$ cat config.mk
export PLATFORM = ihp-sg13g2
export DESIGN_NAME = operand_fetch_flat
export DESIGN_NICKNAME = d
export VERILOG_FILES = /design/src/rtl/operand_fetch_if.sv /design/src/rtl/operand_fetch.sv /design/src/flat_wrapper.sv
export SDC_FILE = /design/constraint.sdc
export NUM_CORES = 1
export LEC_CHECK = 0
export ABC_AREA = 1
export BUFFER_PORTS_ARGS = -buffer_cell sg13g2_buf_2
export CAP_MARGIN = 20
export CORE_MARGIN = 20
export CORE_UTILIZATION = 35
export CTS_BUF_LIST = sg13g2_buf_8
export CTS_CLUSTER_SIZE = 7
export DETAILED_ROUTE_END_ITERATION = 16
export PLACE_DENSITY_LB_ADDON = 0.25
export SLEW_MARGIN = 5
export SYNTH_ARGS = -nofsm -noshare
export SYNTH_HDL_FRONTEND = slang
export SYNTH_SLANG_ARGS = --single-unit
$ cat constraint.sdc
create_clock -name clk -period 1.3 [get_ports clk]
set_clock_uncertainty 0.15 [all_clocks]
set_input_delay 0.195 -clock clk [delete_from_list [all_inputs] [get_ports clk]]
set_output_delay 0.195 -clock clk [all_outputs]
set_load 0.05 [all_outputs]
$ cat src/rtl/operand_fetch_if.sv
// Bundle between the operand fetch sequencer and its environment.
// It carries the control unit handshake, the register bank read port and the temp register write side.
interface operand_fetch_if #(
   parameter int DATA_W = 16,
   parameter int ADDR_W = 3
);
   logic              start;
   logic [ADDR_W-1:0] addr_a;
   logic [ADDR_W-1:0] addr_b;
   logic              load_en;
   logic              rf_re;
   logic [ADDR_W-1:0] rf_raddr;
   logic [DATA_W-1:0] rf_rdata;
   logic [DATA_W-1:0] op_a;
   logic [DATA_W-1:0] op_b;
   logic              load_temp;
   logic [DATA_W-1:0] temp_data;
   logic              busy;
   logic              done;

   modport master (
      input  start, addr_a, addr_b, load_en, rf_rdata,
      output rf_re, rf_raddr, op_a, op_b, load_temp, temp_data, busy, done
   );

   modport slave (
      output start, addr_a, addr_b, load_en, rf_rdata,
      input  rf_re, rf_raddr, op_a, op_b, load_temp, temp_data, busy, done
   );
endinterface

$ cat src/rtl/operand_fetch.sv
// Operand fetch sequencer: reads two operands from the register bank, holds them for the ALU,
// and can optionally strobe operand A into the temp register.
module operand_fetch #(
   parameter int DATA_W = 16,
   parameter int ADDR_W = 3
) (
   input logic clk,
   input logic reset,
   operand_fetch_if.master bus
);

   typedef enum logic [2:0] {
      IDLE,
      REQ_A,
      CAP_A,
      CAP_B,
      LOAD,
      DONE
   } state_t;

   state_t state;
   state_t next_state;

   logic [ADDR_W-1:0] addr_a_q;
   logic [ADDR_W-1:0] addr_b_q;
   logic              load_en_q;
   logic              same_addr;

   logic [DATA_W-1:0] op_a_q;
   logic [DATA_W-1:0] op_b_q;
   logic [DATA_W-1:0] temp_q;

   logic              rf_re_q;
   logic              rf_re_d;
   logic [ADDR_W-1:0] rf_raddr_q;
   logic [ADDR_W-1:0] rf_raddr_d;
   logic              load_temp_q;
   logic              load_temp_d;
   logic              busy_q;
   logic              busy_d;
   logic              done_q;
   logic              done_d;

   assign same_addr = (addr_a_q == addr_b_q);

   // Next state plus the outputs that state will present. The outputs are decoded from next_state
   // so they can be registered and still line up with the state they belong to.
   // REQ_A is only entered from IDLE, so its address comes straight from the input being captured.
   always_comb begin
      next_state  = state;
      rf_re_d     = 1'b0;
      rf_raddr_d  = '0;
      load_temp_d = 1'b0;
      done_d      = 1'b0;
      busy_d      = 1'b0;

      case (state)
         IDLE:    if (bus.start) next_state = REQ_A;
         REQ_A:   next_state = CAP_A;
         CAP_A:   begin
            if (!same_addr)     next_state = CAP_B;
            else if (load_en_q) next_state = LOAD;
            else                next_state = DONE;
         end
         CAP_B:   next_state = load_en_q ? LOAD : DONE;
         LOAD:    next_state = DONE;
         DONE:    next_state = IDLE;
         default: next_state = IDLE;
      endcase

      busy_d = (next_state != IDLE);

      case (next_state)
         REQ_A: begin
            rf_re_d    = 1'b1;
            rf_raddr_d = bus.addr_a;
         end
         CAP_A: begin
            if (!same_addr) begin
               rf_re_d    = 1'b1;
               rf_raddr_d = addr_b_q;
            end
         end
         LOAD:    load_temp_d = 1'b1;
         DONE:    done_d      = 1'b1;
         default: ;
      endcase
   end

   // State and registered control outputs.
   always_ff @(posedge clk or posedge reset) begin
      if (reset) begin
         state       <= IDLE;
         rf_re_q     <= 1'b0;
         rf_raddr_q  <= '0;
         load_temp_q <= 1'b0;
         busy_q      <= 1'b0;
         done_q      <= 1'b0;
      end else begin
         state       <= next_state;
         rf_re_q     <= rf_re_d;
         rf_raddr_q  <= rf_raddr_d;
         load_temp_q <= load_temp_d;
         busy_q      <= busy_d;
         done_q      <= done_d;
      end
   end

   // Request capture and operand datapath. When both addresses match, the single read
   // fills op_b as well, which is what removes the second read cycle.
   always_ff @(posedge clk or posedge reset) begin
      if (reset) begin
         addr_a_q  <= '0;
         addr_b_q  <= '0;
         load_en_q <= 1'b0;
         op_a_q    <= '0;
         op_b_q    <= '0;
         temp_q    <= '0;
      end else begin
         if (state == IDLE && bus.start) begin
            addr_a_q  <= bus.addr_a;
            addr_b_q  <= bus.addr_b;
            load_en_q <= bus.load_en;
         end
         if (state == CAP_A) begin
            op_a_q <= bus.rf_rdata;
            temp_q <= bus.rf_rdata;
            if (same_addr) op_b_q <= bus.rf_rdata;
         end
         if (state == CAP_B) op_b_q <= bus.rf_rdata;
      end
   end

   assign bus.rf_re     = rf_re_q;
   assign bus.rf_raddr  = rf_raddr_q;
   assign bus.load_temp = load_temp_q;
   assign bus.busy      = busy_q;
   assign bus.done      = done_q;
   assign bus.op_a      = op_a_q;
   assign bus.op_b      = op_b_q;
   assign bus.temp_data = temp_q;

endmodule

$ cat src/flat_wrapper.sv
// flat-port wrapper written by rule: the top's interface ports become plain ports
module operand_fetch_flat 
#(
   parameter int DATA_W = 16,
   parameter int ADDR_W = 3
)
  (clk, reset, bus_start, bus_addr_a, bus_addr_b, bus_load_en, bus_rf_rdata, bus_rf_re, bus_rf_raddr, bus_op_a, bus_op_b, bus_load_temp, bus_temp_data, bus_busy, bus_done);
  operand_fetch_if #(.DATA_W(DATA_W), .ADDR_W(ADDR_W)) bus_i ();
  input logic clk;
  input logic reset;
  input wire logic [$bits(bus_i.start)-1:0] bus_start;
  input wire logic [$bits(bus_i.addr_a)-1:0] bus_addr_a;
  input wire logic [$bits(bus_i.addr_b)-1:0] bus_addr_b;
  input wire logic [$bits(bus_i.load_en)-1:0] bus_load_en;
  input wire logic [$bits(bus_i.rf_rdata)-1:0] bus_rf_rdata;
  output wire logic [$bits(bus_i.rf_re)-1:0] bus_rf_re;
  output wire logic [$bits(bus_i.rf_raddr)-1:0] bus_rf_raddr;
  output wire logic [$bits(bus_i.op_a)-1:0] bus_op_a;
  output wire logic [$bits(bus_i.op_b)-1:0] bus_op_b;
  output wire logic [$bits(bus_i.load_temp)-1:0] bus_load_temp;
  output wire logic [$bits(bus_i.temp_data)-1:0] bus_temp_data;
  output wire logic [$bits(bus_i.busy)-1:0] bus_busy;
  output wire logic [$bits(bus_i.done)-1:0] bus_done;
  assign bus_i.start = bus_start;
  assign bus_i.addr_a = bus_addr_a;
  assign bus_i.addr_b = bus_addr_b;
  assign bus_i.load_en = bus_load_en;
  assign bus_i.rf_rdata = bus_rf_rdata;
  assign bus_rf_re = bus_i.rf_re;
  assign bus_rf_raddr = bus_i.rf_raddr;
  assign bus_op_a = bus_i.op_a;
  assign bus_op_b = bus_i.op_b;
  assign bus_load_temp = bus_i.load_temp;
  assign bus_temp_data = bus_i.temp_data;
  assign bus_busy = bus_i.busy;
  assign bus_done = bus_i.done;
  operand_fetch #(.DATA_W(DATA_W), .ADDR_W(ADDR_W)) u_core (.clk(clk), .reset(reset), .bus(bus_i));
endmodule
$ cat ihp-sg13g2_excerpts/config.mk
# Some lines of ihp-sg13g2/config.mk
# The design's config.mk overrides what is set with ?=.
export DONT_USE_CELLS += \
sg13g2_lgcp_1 \
sg13g2_sighold \
sg13g2_slgcp_1 \
sg13g2_dfrbp_2
export IO_PLACER_V ?= Metal2
export IO_PLACER_H ?= Metal3
export MIN_ROUTING_LAYER    ?= Metal2
export MAX_ROUTING_LAYER    ?= Metal5
$ cat ihp-sg13g2_excerpts/tech.lef
# Some lines of ihp-sg13g2/lef/sg13g2_tech.lef
LAYER Metal2
  TYPE ROUTING ;
  DIRECTION VERTICAL ;
  PITCH 0.48 ;
  WIDTH 0.20 ;
END Metal2
LAYER Metal3
  TYPE ROUTING ;
  DIRECTION HORIZONTAL ;
  PITCH 0.42 ;
  WIDTH 0.20 ;
END Metal3
LAYER Metal4
  TYPE ROUTING ;
  DIRECTION VERTICAL ;
  PITCH 0.48 ;
  WIDTH 0.20 ;
END Metal4
LAYER Metal5
  TYPE ROUTING ;
  DIRECTION HORIZONTAL ;
  PITCH 0.42 ;
  WIDTH 0.20 ;
END Metal5
# Some lines of ihp-sg13g2/lef/sg13g2_stdcell.lef
SITE CoreSite
  CLASS CORE ;
  SIZE 0.48 BY 3.78 ;
END CoreSite
$ cat ihp-sg13g2_excerpts/setRC.tcl
# Some lines of ihp-sg13g2/setRC.tcl
# Resistance in kohm and capacitance in pF, per um of wire. Final timing uses extracted values instead.
set_layer_rc -layer Metal2 -resistance 2.53519E-03 -capacitance 1.69121E-04
set_layer_rc -layer Metal3 -resistance 1.54329E-03 -capacitance 1.82832E-04
set_layer_rc -layer Metal4 -resistance 6.31424E-04 -capacitance 1.66454E-04
set_layer_rc -layer Metal5 -resistance 6.84051E-04 -capacitance 8.57431E-05
set_wire_rc -signal -resistance 2.07259E-03 -capacitance 1.73072E-04
set_wire_rc -clock -resistance 2.48603E-03 -capacitance 1.44812E-04
$ cat ihp-sg13g2_excerpts/cells.lib
/* Excerpt of the cell library that the flow read, with its values unchanged. It holds, for a
   selection of cell families, the type with the most total area after synthesis. It also covers
   part of the worst setup path after layout. Some of that path's arcs have their delay table, with
   only the index points near the path's slews and loads. Other cells, attributes and tables are
   omitted. */
/* ihp-sg13g2/lib/sg13g2_stdcell_typ_1p20V_25C.lib */
library (sg13g2_stdcell_typ_1p20V_25C) {
  delay_model : table_lookup;
  capacitive_load_unit (1,pf);
  leakage_power_unit : "1pW";
  time_unit : "1ns";
  voltage_unit : "1V";
  nom_temperature : 25;
  nom_voltage : 1.2;
  operating_conditions (sg13g2_stdcell_typ_1p20V_25C) {
    process : 1;
    temperature : 25;
    voltage : 1.2;
  }
  lu_table_template (TIMING_DELAY_7x7ds1) {
    variable_1 : input_net_transition;
    variable_2 : total_output_net_capacitance;
  }
  cell (sg13g2_buf_1) {
    area : 7.2576;
    pin (X) {
      direction : "output";
      function : "A";
      timing () {
        related_pin : "A";
        timing_sense : positive_unate;
        timing_type : combinational;
        cell_rise (TIMING_DELAY_7x7ds1) {
          index_1 ("0.0186, 0.0966, 0.174");
          index_2 ("0.001, 0.0234, 0.039, 0.0648");
          values ( \
            "0.0497009, 0.115315, 0.158891, 0.230819", \
            "0.0829743, 0.149228, 0.192875, 0.26469", \
            "0.103788, 0.170779, 0.214343, 0.286279" \
          );
        }
      }
    }
    pin (A) {
      direction : "input";
      capacitance : 0.00226339;
    }
  }
  cell (sg13g2_dfrbpq_1) {
    area : 48.9888;
    cell_leakage_power : 510.516;
    pin (Q) {
      direction : "output";
      function : "IQ";
      timing () {
        related_pin : "CLK";
        timing_sense : non_unate;
        timing_type : rising_edge;
        cell_rise (TIMING_DELAY_7x7ds1) {
          index_1 ("0.0186, 0.0966");
          index_2 ("0.001, 0.0234, 0.039");
          values ( \
            "0.156312, 0.221556, 0.264872", \
            "0.193883, 0.259702, 0.303134" \
          );
        }
      }
    }
    pin (CLK) {
      direction : "input";
      capacitance : 0.00276968;
    }
    pin (D) {
      direction : "input";
      capacitance : 0.00141962;
    }
    pin (RESET_B) {
      direction : "input";
      capacitance : 0.00508666;
    }
    ff (IQ,IQN) {
      clear : "RESET_B'";
      clocked_on : "CLK";
      next_state : "D";
    }
  }
  cell (sg13g2_mux2_1) {
    area : 18.144;
    cell_leakage_power : 246.339;
    pin (X) {
      direction : "output";
      function : "(!S*A0)+(S*A1)";
    }
    pin (A0) {
      direction : "input";
      capacitance : 0.00278055;
    }
    pin (A1) {
      direction : "input";
      capacitance : 0.00288461;
    }
    pin (S) {
      direction : "input";
      capacitance : 0.00505031;
    }
  }
  cell (sg13g2_nand2_1) {
    area : 7.2576;
    cell_leakage_power : 81.2456;
    pin (Y) {
      direction : "output";
      function : "!(A*B)";
    }
    pin (A) {
      direction : "input";
      capacitance : 0.00288593;
    }
    pin (B) {
      direction : "input";
      capacitance : 0.00297812;
    }
  }
  cell (sg13g2_nand3_1) {
    area : 9.072;
    pin (Y) {
      direction : "output";
      function : "!(A*B*C)";
      timing () {
        related_pin : "C";
        timing_sense : negative_unate;
        timing_type : combinational;
        cell_fall (TIMING_DELAY_7x7ds1) {
          index_1 ("0.0186, 0.0966, 0.174");
          index_2 ("0.001, 0.0234");
          values ( \
            "0.0571511, 0.192513", \
            "0.0828929, 0.223763", \
            "0.099889, 0.250183" \
          );
        }
      }
    }
    pin (A) {
      direction : "input";
      capacitance : 0.00287977;
    }
    pin (B) {
      direction : "input";
      capacitance : 0.00300949;
    }
    pin (C) {
      direction : "input";
      capacitance : 0.00297917;
    }
  }
  cell (sg13g2_nor2_1) {
    area : 7.2576;
    pin (Y) {
      direction : "output";
      function : "!(A+B)";
      timing () {
        related_pin : "B";
        timing_sense : negative_unate;
        timing_type : combinational;
        cell_rise (TIMING_DELAY_7x7ds1) {
          index_1 ("0.0186, 0.0966");
          index_2 ("0.001, 0.0234, 0.039");
          values ( \
            "0.0354437, 0.167884, 0.257977", \
            "0.0583183, 0.203188, 0.293381" \
          );
        }
      }
    }
    pin (A) {
      direction : "input";
      capacitance : 0.00304068;
    }
    pin (B) {
      direction : "input";
      capacitance : 0.00291906;
    }
  }
}
Word level (Yosys, flattened, before mapping)
Cells that the tools add are included.

word-level totals
  flip-flop bits (word level) = 49
  latch bits = 0
  RAM bits = 0
  bits in read-only memories = 0
  output and inout bits = 55
  word-level logic and storage cells = 39
  memories kept = 0

cells by class
  add/subtract/negate cells = 0
  multiply operators = 0
  div/mod/pow operators = 0
  magnitude comparators = 0
  eq/ne operators = 9
  shift operators = 0
  multiplexer cells = 13
  bitwise operators = 0
  reduce and logical (&&, ||, !) cells = 6

operator list
  operator                                        count
  two-way mux 16 bit                              3
  case mux 3 bit (5 select lines)                 1
  == test 3 x 2 -> 1 bit (second input constant)  3
  == test 3 bit (second input constant)           3
  two-way mux 3 bit                               3
  == test 3 x 1 -> 1 bit (second input constant)  2
  case mux 3 bit (2 select lines)                 1
  two-way mux 1 bit                               4
  nonzero test 2 bit                              2
  == test 3 bit                                   1
  logical NOT 3 bit                               1
  nonzero test 3 bit                              1
  case mux 1 bit (2 select lines)                 1
  AND reduction 2 bit                             1
  logical AND 1 bit                               1

Longest topological paths before layout
  depth after elaboration = 5
  depth in mapped cells = 8

Worst setup path after synthesis
OpenSTA, ideal clock, no wires.

  path kind = register to register
  start point = register u_core.addr_a_q[1]
  end point = register u_core.op_b_q[0], in the netlist u_core.bus.op_b[0]
  library setup time = 0.120 ns
  data arrival time = 0.798 ns
  data required time = 1.030 ns
  path slack = 0.231 ns
  cell stages (with the launch flop) = 8
  path buffers = 1
  clock period less this slack = 1.069 ns
  cell sequence = dfrbpq_1 xnor2_1 nand3_1 nand2_2 nand2_2 buf_8 nand2_2 nand2_1

between the ends
  word-level cells in the longest chain between the ends = 3

ends and longest elaborated chain
  element                        line                  RTL
  start: declaration             operand_fetch.sv:24   logic [ADDR_W-1:0] addr_a_q;
  start signal: assignment       operand_fetch.sv:121  addr_a_q <= bus.addr_a;
  == test 3 bit                  operand_fetch.sv:44   assign same_addr = (addr_a_q == addr_b_q);
  nonzero test 2 bit (no line)   --
  AND reduction 2 bit (no line)  --
  end signal: assignment         operand_fetch.sv:128  if (same_addr) op_b_q <= bus.rf_rdata;
  end signal: assignment         operand_fetch.sv:130  if (state == CAP_B) op_b_q <= bus.rf_rdata;
  end: declaration               operand_fetch.sv:30   logic [DATA_W-1:0] op_b_q;

No other way between the ends.
A chain may end at the register's enable or synchronous reset.

Worst setup path after layout
  start point = register u_core.addr_a_q[1]
  end point = register u_core.done_q, in the netlist u_core.bus.done

between the ends
  word-level cells in the longest chain between the ends = 5

ends and longest elaborated chain
  element                          line                  RTL
  == test 3 bit                    operand_fetch.sv:44
  two-way mux 3 bit                operand_fetch.sv:61   if (!same_addr) next_state = CAP_B;
  case mux 3 bit (5 select lines)  operand_fetch.sv:57   case (state)
  == test 3 bit                    operand_fetch.sv:73   case (next_state)
  two-way mux 1 bit                operand_fetch.sv:73
  named net u_core.done_d          operand_fetch.sv:42   logic done_d;
  end signal: assignment           operand_fetch.sv:105  done_q <= done_d;
  end: declaration                 operand_fetch.sv:41   logic done_q;

The timed path passes the listed nets, and every way through them passes these cells.

The excerpt's cells in the synthesized netlist
instances and area
  cell                           count  area of all instances (um^2)
  dfrbpq_1                       49     2400.5
  mux2_1                         17     308.4
  nand2_1                        36     261.3
  nand3_1                        18     163.3
  buf_1                          17     123.4
  nor2_1                         4      29.0
  types not in the excerpt (10)  48     440.9
  total                          189    3726.8

Slew, load and delay along the final worst setup path
With extracted wires. A load is pins plus wire; the timer also models wire resistance, so a delay can differ from the table's value at that load.

start of the path
  path kind = register to register
  launch clock arrival = 0.1738 ns

arcs
  cell      timing arc  transitions   wire delay to the input (ns)  input slew (ns)  fanout  load (pF)  cell delay (ns)
  dfrbpq_1  CLK to Q    rise to rise  0.0000                        0.0292           2       0.0106     0.1894
  xnor2_1   A to Y      rise to rise  0.0001                        0.0525           1       0.0035     0.0939
  nand3_1   C to Y      rise to fall  0.0000                        0.0620           3       0.0154     0.1600
  nand2_2   A to Y      fall to rise  0.0002                        0.1487           6       0.0303     0.1132
  buf_1     A to X      rise to rise  0.0002                        0.0946           7       0.0299     0.1664
  a21oi_1   A1 to Y     rise to fall  0.0006                        0.1280           3       0.0098     0.1213
  nor2_1    B to Y      fall to rise  0.0000                        0.0890           1       0.0028     0.0678

end of the path
  data arrival time = 1.0870 ns
  data required time = 1.2021 ns
  path slack = 0.1151 ns

==> metrics.txt <==
outcome complete, no violations; post-synthesis sequential area ratio 64.4%; Synth Net Count 215; min Tclk post-route 1180 ps; n_taps 0; I/O Buffers 80; layout cell share with drive strength beyond 1 40.3%; crit path DAT 1090 ps; final hold violations 0; post-CTS setup buffer count 0; CP top delay family simple AND/OR/NAND/NOR gates; height of the die 143 microns; CTS clk-pin slew, worst paths 30 ps; Placer Congestion 0.493; number of buffers added to fix hold violations after cts 0; Critical Path, Cell by Cell xnor2_1, nand3_1, nand2_2, buf_1, a21oi_1, nor2_1; max_cap viols 0; GR Util All Layers 5.22%; antenna violations before repair 0; WL/cell 26.8 microns; drt first pass iters 4; Final period util 91.1%; PwrDens 1580 nW/um^2; Post-DP Area 4460 sq um; Post-Route Setup TNS 0 ps; Post-DP HPWL 6060 microns; overall routed net length 7580 microns; Final Cell Area 4720 sq um; CP required 1200 ps; Antenna Cells 0; first-pass GRT wire length 11200 microns; DR WL Metal3 3600 microns; CP max stage delay 190 ps; clock tree buffer depth 2; worst setup path class reg2reg; worst setup margin 115 ps; Layout area overhead 26.8%; Crit Path Max Fanout 7; Worst setup SP type flip-flop; Final #Nets 304; Yosys warnings 1; Setup WS pre-CTS 114 ps; H-tree lvl count 3; largest net degree at the start of global routing 9; DRC errors left 0; Die Area 20500 sq um; Metal2 WL 3960 microns; clock sinks 49; WL Metal4 17 microns; cell row count 26; CTS tree built; WP buf/inv 1; total power 7.44 mW; vias in the first global route 1593; Vias 1460; Yosys cell types 16; predominant post-synthesis flop cell dfrbpq_1; Mapped Area 3730 sq um; slowest cell on the critical path dfrbpq_1; 1st-iter DRT viols 58; cts repair resizes 0; leakage 365 nW; fillers 601; vias per cell 5.16; maximum clock rate 0.844 GHz; # IOs 81; Final Max Slew Viols 0; Post-Syn Instances 189; Peak VDD IR 7.24 mV; critical path capture point type flip-flop; HP Class in2reg; Worst-Margin Slew 255 ps; die width 143 microns; Core Util, Final 46.8%; grt total ovfl 0; Core ar. 10100 sq um; flop and latch count out of synthesis 49; pins over their fanout limit 0; clock buffer count from CTS 9; Skew-Pair Late Insertion Delay 170 ps; synthesized area per cell 19.7 sq um; final setup vio count 0; Initial Util 36.9%; Routed Antenna Nets 0; clk root buf buf_8; Worst slew margin 89.8%
==> area by class of cell <==
cell class                      count  area, sq um  area share (%)
Sequential cell                    49         2400            50.8
Multi-Input combinational cell    105         1070            22.7
Timing Repair Buffer              100          929            19.7
Clock buffer                        9          212            4.49
Inverter                           13         72.6            1.54
Clock inverter                      7         38.1           0.806
==> worst min-delay path, cell delays in order <==
cell,delay [ps]
buf_2,60
nand2_1,40
o21ai_1,40
==> synthesized netlist by cell type (all sizes together), types with 2 or more instances <==
cell type / instances / share of area, %
buf: 22 / 4.9
dfrbpq: 49 / 64
inv: 13 / 1.9
mux2: 17 / 8.3
nand2: 48 / 11
nand2b: 2 / 0.49
nand3: 18 / 4.4
nor2: 4 / 0.78
nor2b: 2 / 0.49
o21ai: 9 / 2.2
xnor2: 3 / 1.2
==> where the power goes <==
group / switching (mW) / internal (mW)
logic: 2.18 / 1.02
registers: 0.266 / 3.07
clock network: 0.381 / 0.525
total: 2.83 / 4.62
==> per-stage QoR <==
step / hold slack [ps] / cells
2_1_floorplan: 135 / 189
3_3_place_gp: 126 / 265
3_5_place_dp: 129 / 265
4_1_cts: 28.3 / 281
5_1_grt: 33.0 / 283
6_report: 36.3 / 283
==> state kept, by name (all words and copies together) (netlist names) <==
signal / flops
u_core.bus.rf_raddr: 3
u_core.bus.load_temp: 1
u_core.bus.op_a: 16
u_core.load_en_q: 1
u_core.state: 3
u_core.bus.rf_re: 1
u_core.bus.busy: 1
u_core.addr_b_q: 3
u_core.addr_a_q: 3
u_core.bus.done: 1
u_core.bus.op_b: 16
==> kinds of logic after synthesis <==
| family | Yosys count | share of synthesized area (%) |
|---|---|---|
| flops | 49 | 64.4 |
| xor+xnor | 3 | 1.17 |
| simple gates | 75 | 16.9 |
| compound gates | 10 | 2.43 |
| mux | 17 | 8.28 |
| buf+inv | 35 | 6.82 |
==> cells in the final DEF (no fill, tap or decap) <==
master,netlist,final
buf_2,4,87
dfrbpq_1,49,49
nand2_1,36,36
inv_1,13,19
nand3_1,18,18
mux2_1,17,17
nand2_2,12,12
buf_8,1,10
o21ai_1,9,9
buf_1,17,8
nor2_1,4,4
buf_4,0,4
xnor2_1,3,3
nor2b_1,2,2
nand2b_1,2,2
nor3_1,1,1
a21oi_1,1,1
inv_2,0,1
==> layer usage <==
layer / up-vias / GRT usage (%) / part of all wire, %
Metal5: - / 0 / 0
Metal4: 0 / 0 / 0.22
Metal3: 4 / 8.59 / 47
Metal2: 643 / 12.8 / 52
Metal1: 813 / - / -
==> worst paths after layout <==
path                                                startpoint                               to  slack, ps  cells after the start
worst max-delay path            u_core.addr_a_q[1]$_DFFE_PP0P_        u_core.bus.done$_DFF_PP0_        120                      6
worst min-delay path                             bus_addr_b[1]   u_core.addr_b_q[1]$_DFFE_PP0P_         40                      3
worst max register to register  u_core.addr_a_q[1]$_DFFE_PP0P_        u_core.bus.done$_DFF_PP0_        120                      6
worst min register to register  u_core.bus.op_b[9]$_DFFE_PP0P_   u_core.bus.op_b[9]$_DFFE_PP0P_        130                      2
max in group asynchronous                                reset     u_core.load_en_q$_DFFE_PP0P_        520                      4
min in group asynchronous                                reset  u_core.bus.op_a[14]$_DFFE_PP0P_        130                      2
Power figures use the tool's default switching activity.
